--- config.mk ---
export PLATFORM = ihp-sg13g2
export DESIGN_NAME = key_debounce
export DESIGN_NICKNAME = d
export VERILOG_FILES = /design/src/rtl/key_debounce_pkg.sv /design/src/rtl/key_debounce_ch.sv /design/src/rtl/key_debounce.sv
export SDC_FILE = /design/constraint.sdc
export NUM_CORES = 1
export LEC_CHECK = 0
export BUFFER_PORTS_ARGS = -buffer_cell sg13g2_buf_2
export CORE_UTILIZATION = 45
export CTS_BUF_LIST = sg13g2_buf_16
export CTS_CLUSTER_DIAMETER = 50
export DETAILED_ROUTE_END_ITERATION = 8
export PLACE_DENSITY = 0.73
export SYNTH_ARGS = -nofsm -noshare
export SYNTH_HDL_FRONTEND = slang
export SYNTH_HIERARCHICAL = 1
export SYNTH_SLANG_ARGS = --single-unit
--- constraint.sdc ---
create_clock -name clk -period 1.35 [get_ports clk]
set_input_delay 0.135 -clock clk [delete_from_list [all_inputs] [get_ports clk]]
set_output_delay 0.135 -clock clk [all_outputs]
set_load 0.02 [all_outputs]
--- src/rtl/key_debounce_pkg.sv ---
// Shared types and constants for the push-button debouncer.
package key_debounce_pkg;

  localparam int unsigned CntWidth              = 24;
  localparam int unsigned DefaultDebounceCycles = 1000000;

  typedef logic [CntWidth-1:0] cnt_t;

  typedef enum logic [1:0] {
    StIdle        = 2'd0,
    StPressWait   = 2'd1,
    StHeld        = 2'd2,
    StReleaseWait = 2'd3
  } key_state_e;

  // The debounced level is "down" once a press has been accepted and until the
  // release has been accepted.
  function automatic logic is_down(key_state_e st);
    return (st == StHeld) || (st == StReleaseWait);
  endfunction

endpackage

--- src/rtl/key_debounce_ch.sv ---
// Single-key debouncer: two-flop synchronizer, four-state FSM, counter and
// registered level/pulse outputs.
module key_debounce_ch
  import key_debounce_pkg::*;
#(
  parameter int unsigned DebounceCycles = DefaultDebounceCycles
) (
  input  logic clk_i,
  input  logic rst_ni,
  input  logic key_ni,
  output logic pressed_o,
  output logic press_pulse_o,
  output logic release_pulse_o
);

  localparam cnt_t CntLast = cnt_t'(DebounceCycles - 1);

  logic [1:0] sync_q;
  logic       key_s;

  key_state_e state_q, state_d;
  cnt_t       cnt_q, cnt_d;

  logic pressed_q, pressed_d;
  logic press_pulse_q, press_pulse_d;
  logic release_pulse_q, release_pulse_d;

  // Synchronizer resets to the released level so reset never looks like a press.
  always_ff @(posedge clk_i or negedge rst_ni) begin
    if (!rst_ni) begin
      sync_q <= 2'b11;
    end else begin
      sync_q <= {sync_q[0], key_ni};
    end
  end

  assign key_s = sync_q[1];

  always_ff @(posedge clk_i or negedge rst_ni) begin
    if (!rst_ni) begin
      state_q         <= StIdle;
      cnt_q           <= '0;
      pressed_q       <= 1'b0;
      press_pulse_q   <= 1'b0;
      release_pulse_q <= 1'b0;
    end else begin
      state_q         <= state_d;
      cnt_q           <= cnt_d;
      pressed_q       <= pressed_d;
      press_pulse_q   <= press_pulse_d;
      release_pulse_q <= release_pulse_d;
    end
  end

  always_comb begin
    state_d = state_q;
    cnt_d   = cnt_q;
    unique case (state_q)
      StIdle: begin
        if (!key_s) begin
          state_d = StPressWait;
          cnt_d   = '0;
        end
      end
      StPressWait: begin
        if (key_s) begin
          state_d = StIdle;
          cnt_d   = '0;
        end else if (cnt_q == CntLast) begin
          state_d = StHeld;
          cnt_d   = '0;
        end else begin
          cnt_d = cnt_q + cnt_t'(1);
        end
      end
      StHeld: begin
        if (key_s) begin
          state_d = StReleaseWait;
          cnt_d   = '0;
        end
      end
      StReleaseWait: begin
        if (!key_s) begin
          state_d = StHeld;
          cnt_d   = '0;
        end else if (cnt_q == CntLast) begin
          state_d = StIdle;
          cnt_d   = '0;
        end else begin
          cnt_d = cnt_q + cnt_t'(1);
        end
      end
      default: begin
        state_d = StIdle;
        cnt_d   = '0;
      end
    endcase
  end

  // Outputs are decoded from the upcoming state so they change on the same
  // edge as the accepting transition.
  always_comb begin
    pressed_d       = is_down(state_d);
    press_pulse_d   = (state_q == StPressWait) && (state_d == StHeld);
    release_pulse_d = (state_q == StReleaseWait) && (state_d == StIdle);
  end

  assign pressed_o       = pressed_q;
  assign press_pulse_o   = press_pulse_q;
  assign release_pulse_o = release_pulse_q;

endmodule

--- src/rtl/key_debounce.sv ---
// Debouncer for N_KEYS independent active-low push buttons.
module key_debounce
  import key_debounce_pkg::*;
#(
  parameter int unsigned N_KEYS          = 4,
  parameter int unsigned DEBOUNCE_CYCLES = DefaultDebounceCycles
) (
  input  logic              clk,
  input  logic              rst_n,
  input  logic [N_KEYS-1:0] key_n,
  output logic [N_KEYS-1:0] pressed,
  output logic [N_KEYS-1:0] press_pulse,
  output logic [N_KEYS-1:0] release_pulse
);

  for (genvar i = 0; i < N_KEYS; i++) begin : g_ch
    key_debounce_ch #(
      .DebounceCycles (DEBOUNCE_CYCLES)
    ) u_ch (
      .clk_i           (clk),
      .rst_ni          (rst_n),
      .key_ni          (key_n[i]),
      .pressed_o       (pressed[i]),
      .press_pulse_o   (press_pulse[i]),
      .release_pulse_o (release_pulse[i])
    );
  end

endmodule

==> flow_summary.toml <==
[sta]
post-route-worst-setup-slack_ps = 47.0
finalCritPeriodShare_pct = 96.5
maxSlewHeadroom_pct = 86.0
period_needed_ps = 1300
finalHoldViolCount = 0
worst_pin_slew_ps = 351
finalSetupViolCount = 0
fin_setup_tns_ps = 0
drv_fanout = 1
fin_worst_skew_ps = 6.30
max_clock_freq_mhz = 767
slew_violations = 0

[routing]
routedWlPerCell_um = 22.9
drc = 0
drt_iter0_drc = 350
via_count = 6154
firstDrtPassIters = 4
route.metal3.wl_um = 9370
vias_per_cell = 6.49
wl_metal2_um = 11700
dr_wl_metal4_um = 641
wl_um = 21800
ant_nets = 0

[worst_setup_path]
cp_num_buf_inv = 1
worst-setup-path-type = "register to register"
cp.required_ps = 1500
path_cells = "and2_1, nand4_1, buf_1, nor4_2, nand4_1, nand3_1"
path_depth = 6
worstSetupStartpointType = "register"
arrival_ps = 1460
path_max_fanout = 7
crit_path_top_delay_cell = "dfrbpq_1"
critPathTopFamily = "simple AND/OR/NAND/NOR gates"
slowest_delay_ps = 280
cpMostUsedCell = "nand4_1"
crit_path_end_kind = "register"
rr_worst_depth = 6

[synth]
synth.distinct_cells = 33
synth_cells = 774
ys.flop_type = "dfrbpq_1"
yosysSeqAreaShare_pct = 48.5
synth_warnings = 7
synth-seq-cells = 120
syn-cell-area_um2 = 12100
postSynthAreaPerCell_um2 = 15.6
syn_nets = 780

[floorplan]
fp.dieH_um = 199
n_tap_cell = 0
dieArea_um2 = 39600
core_um2 = 26600
num_rows = 43
die_w_um = 199
start_util_pct = 45.5
ioPinCount = 18

[clock_tree]
path_clk_slew_ps = 20
clockBufferDepth = 3
clockRootBuffer = "buf_16"
htreeDepth = 5
cts_buffers = 49
insertion_delay_ps = 280
tritoncts = "built"
clock-sinks = 120

[place]
gp_congestion = 0.463
detailed_place_hpwl_um = 14800
dp_slack_ps = 74.1
portBuffers = 17

[global_route]
grt_pass1_vias = 6001
grt_pass1_wl_um = 35800
grt_max_degree = 17
antenna_found_initial = 0
grt_overflow_total = 0
groute.usage.overall_pct = 7.49

[power]
switching_share_pct = 15.6
power.share.combinational_pct = 2.1
power_mw = 12.1
leakage_nw = 815
sequentialPowerShare_pct = 40.3
p_switching_mw = 1.88
intPower_mw = 10.2
clockPowerShare_pct = 57.6
pwr_density_cell_nw_per_um2 = 788
peakVddDrop_mv = 20.9

[final_layout]
area_delta_synth_final_pct = 26.6
final_common_cell = "dfrbpq_1"
mostFrequentLayoutCells = "dfrbpq_1 (120), buf_1 (109), nand3_1 (95)"
diodes = 0
nets = 948
fillers = 1385
final_layout_size_suffix_gt1_share_pct = 11.9

[outcome]
violations = "max-fanout violations"
status = "finished with violations"

[hold_path]
hp-class = "input pin to asynchronous set/reset pin"

[flow_run]
maxCapViolations = 0
flip-flops by register name, indices dropped and copies added, names as in the netlist:
| signal | flops |
|---|---|
| g_ch.u_ch/state_q | 4 |
| g_ch.u_ch/release_pulse_o | 4 |
| g_ch.u_ch/cnt_q | 96 |
| g_ch.u_ch/press_pulse_o | 4 |
| g_ch.u_ch/sync_q | 8 |
| g_ch.u_ch/pressed_o | 4 |
worst paths after layout:
kind,from,endpoint,slack [ps]
worst max-delay path,g_ch[3].u_ch/cnt_q[7],g_ch[3].u_ch/cnt_q[19],50
worst min-delay path,rst_n,g_ch[3].u_ch/cnt_q[21],100
worst max register to register,g_ch[3].u_ch/cnt_q[7],g_ch[3].u_ch/cnt_q[19],50
worst min register to register,g_ch[2].u_ch/sync_q[0],g_ch[2].u_ch/sync_q[1],190
max in group asynchronous,rst_n,g_ch[2].u_ch/cnt_q[21],740
min in group clk,g_ch[2].u_ch/sync_q[0],g_ch[2].u_ch/sync_q[1],190
power groups by stage:
stage / clock network [mW] / registers [mW] / logic, mW
floorplan: 0 / 4.90 / 0.113
global placement: 0 / 4.90 / 0.243
detailed placement: 0 / 4.90 / 0.247
CTS: 7.00 / 4.87 / 0.256
global route: 7.21 / 4.87 / 0.288
finish: 6.96 / 4.87 / 0.256
per-layer routing:
metal	GRT usage, %	vias up	part of all wire, %
Metal5	0	-	0
Metal4	0	0	2.9
Metal3	11.8	153	43
Metal2	18.9	2772	54
Metal1	-	3229	-
synthesized netlist by cell type, types with 5 or more instances:
cell	number	share of area (%)
xor2_1	13	1.6
nand3b_1	11	1.2
a21oi_1	34	2.5
nand3_1	95	7.1
inv_1	45	2.0
dfrbpq_1	120	49
nand4_1	49	4.4
nor3_1	25	1.9
and3_1	6	0.63
and4_1	9	1.1
o21ai_1	75	5.6
buf_1	29	1.7
or3_1	9	0.94
a22oi_1	18	1.6
nor3_2	5	0.67
nor2_1	51	3.1
nand2b_1	12	0.90
nand2_1	60	3.6
mux2_1	9	1.3
and2_1	25	1.9
a21o_1	21	2.2
nor4_1	16	1.4
buf_2	5	0.37
or4_1	9	1.1
kinds of logic after synthesis:
| group | share of synthesized area (%) |
|---|---|
| xor+xnor | 1.68 |
| simple gates | 31.6 |
| mux | 1.35 |
| flops | 48.5 |
| compound gates | 12.0 |
| buf+inv | 4.84 |
repair_timing:
action | in CTS | in global routing
resized for setup | 0 | 11
setup buffers | 0 | 14
setup endpoints to repair | 0 | 36
endpoints found under the hold margin | 4 | 0
hold buffers | 4 | 0
per-stage QoR:
stage	instance area, um^2	hold WS (ps)	instances	util, %
6_report	15300	95.7	948	57.6
5_1_grt	15300	109	948	57.6
4_1_cts	15200	104	934	57.0
3_5_place_dp	12800	186	873	48.3
3_3_place_gp	12800	185	873	48.3
2_1_floorplan	12100	184	774	-
layout make-up:
type	count	area, um^2	share of cell area, %
flip-flops and latches	120	5880	38.3
clock inverters	8	43.5	0.284
repair buffers	155	1260	8.21
multi-input cells	571	5690	37.1
clock buffers	49	2220	14.5
inverters	45	245	1.60
No activity file was read; power rests on OpenSTA's default activity.
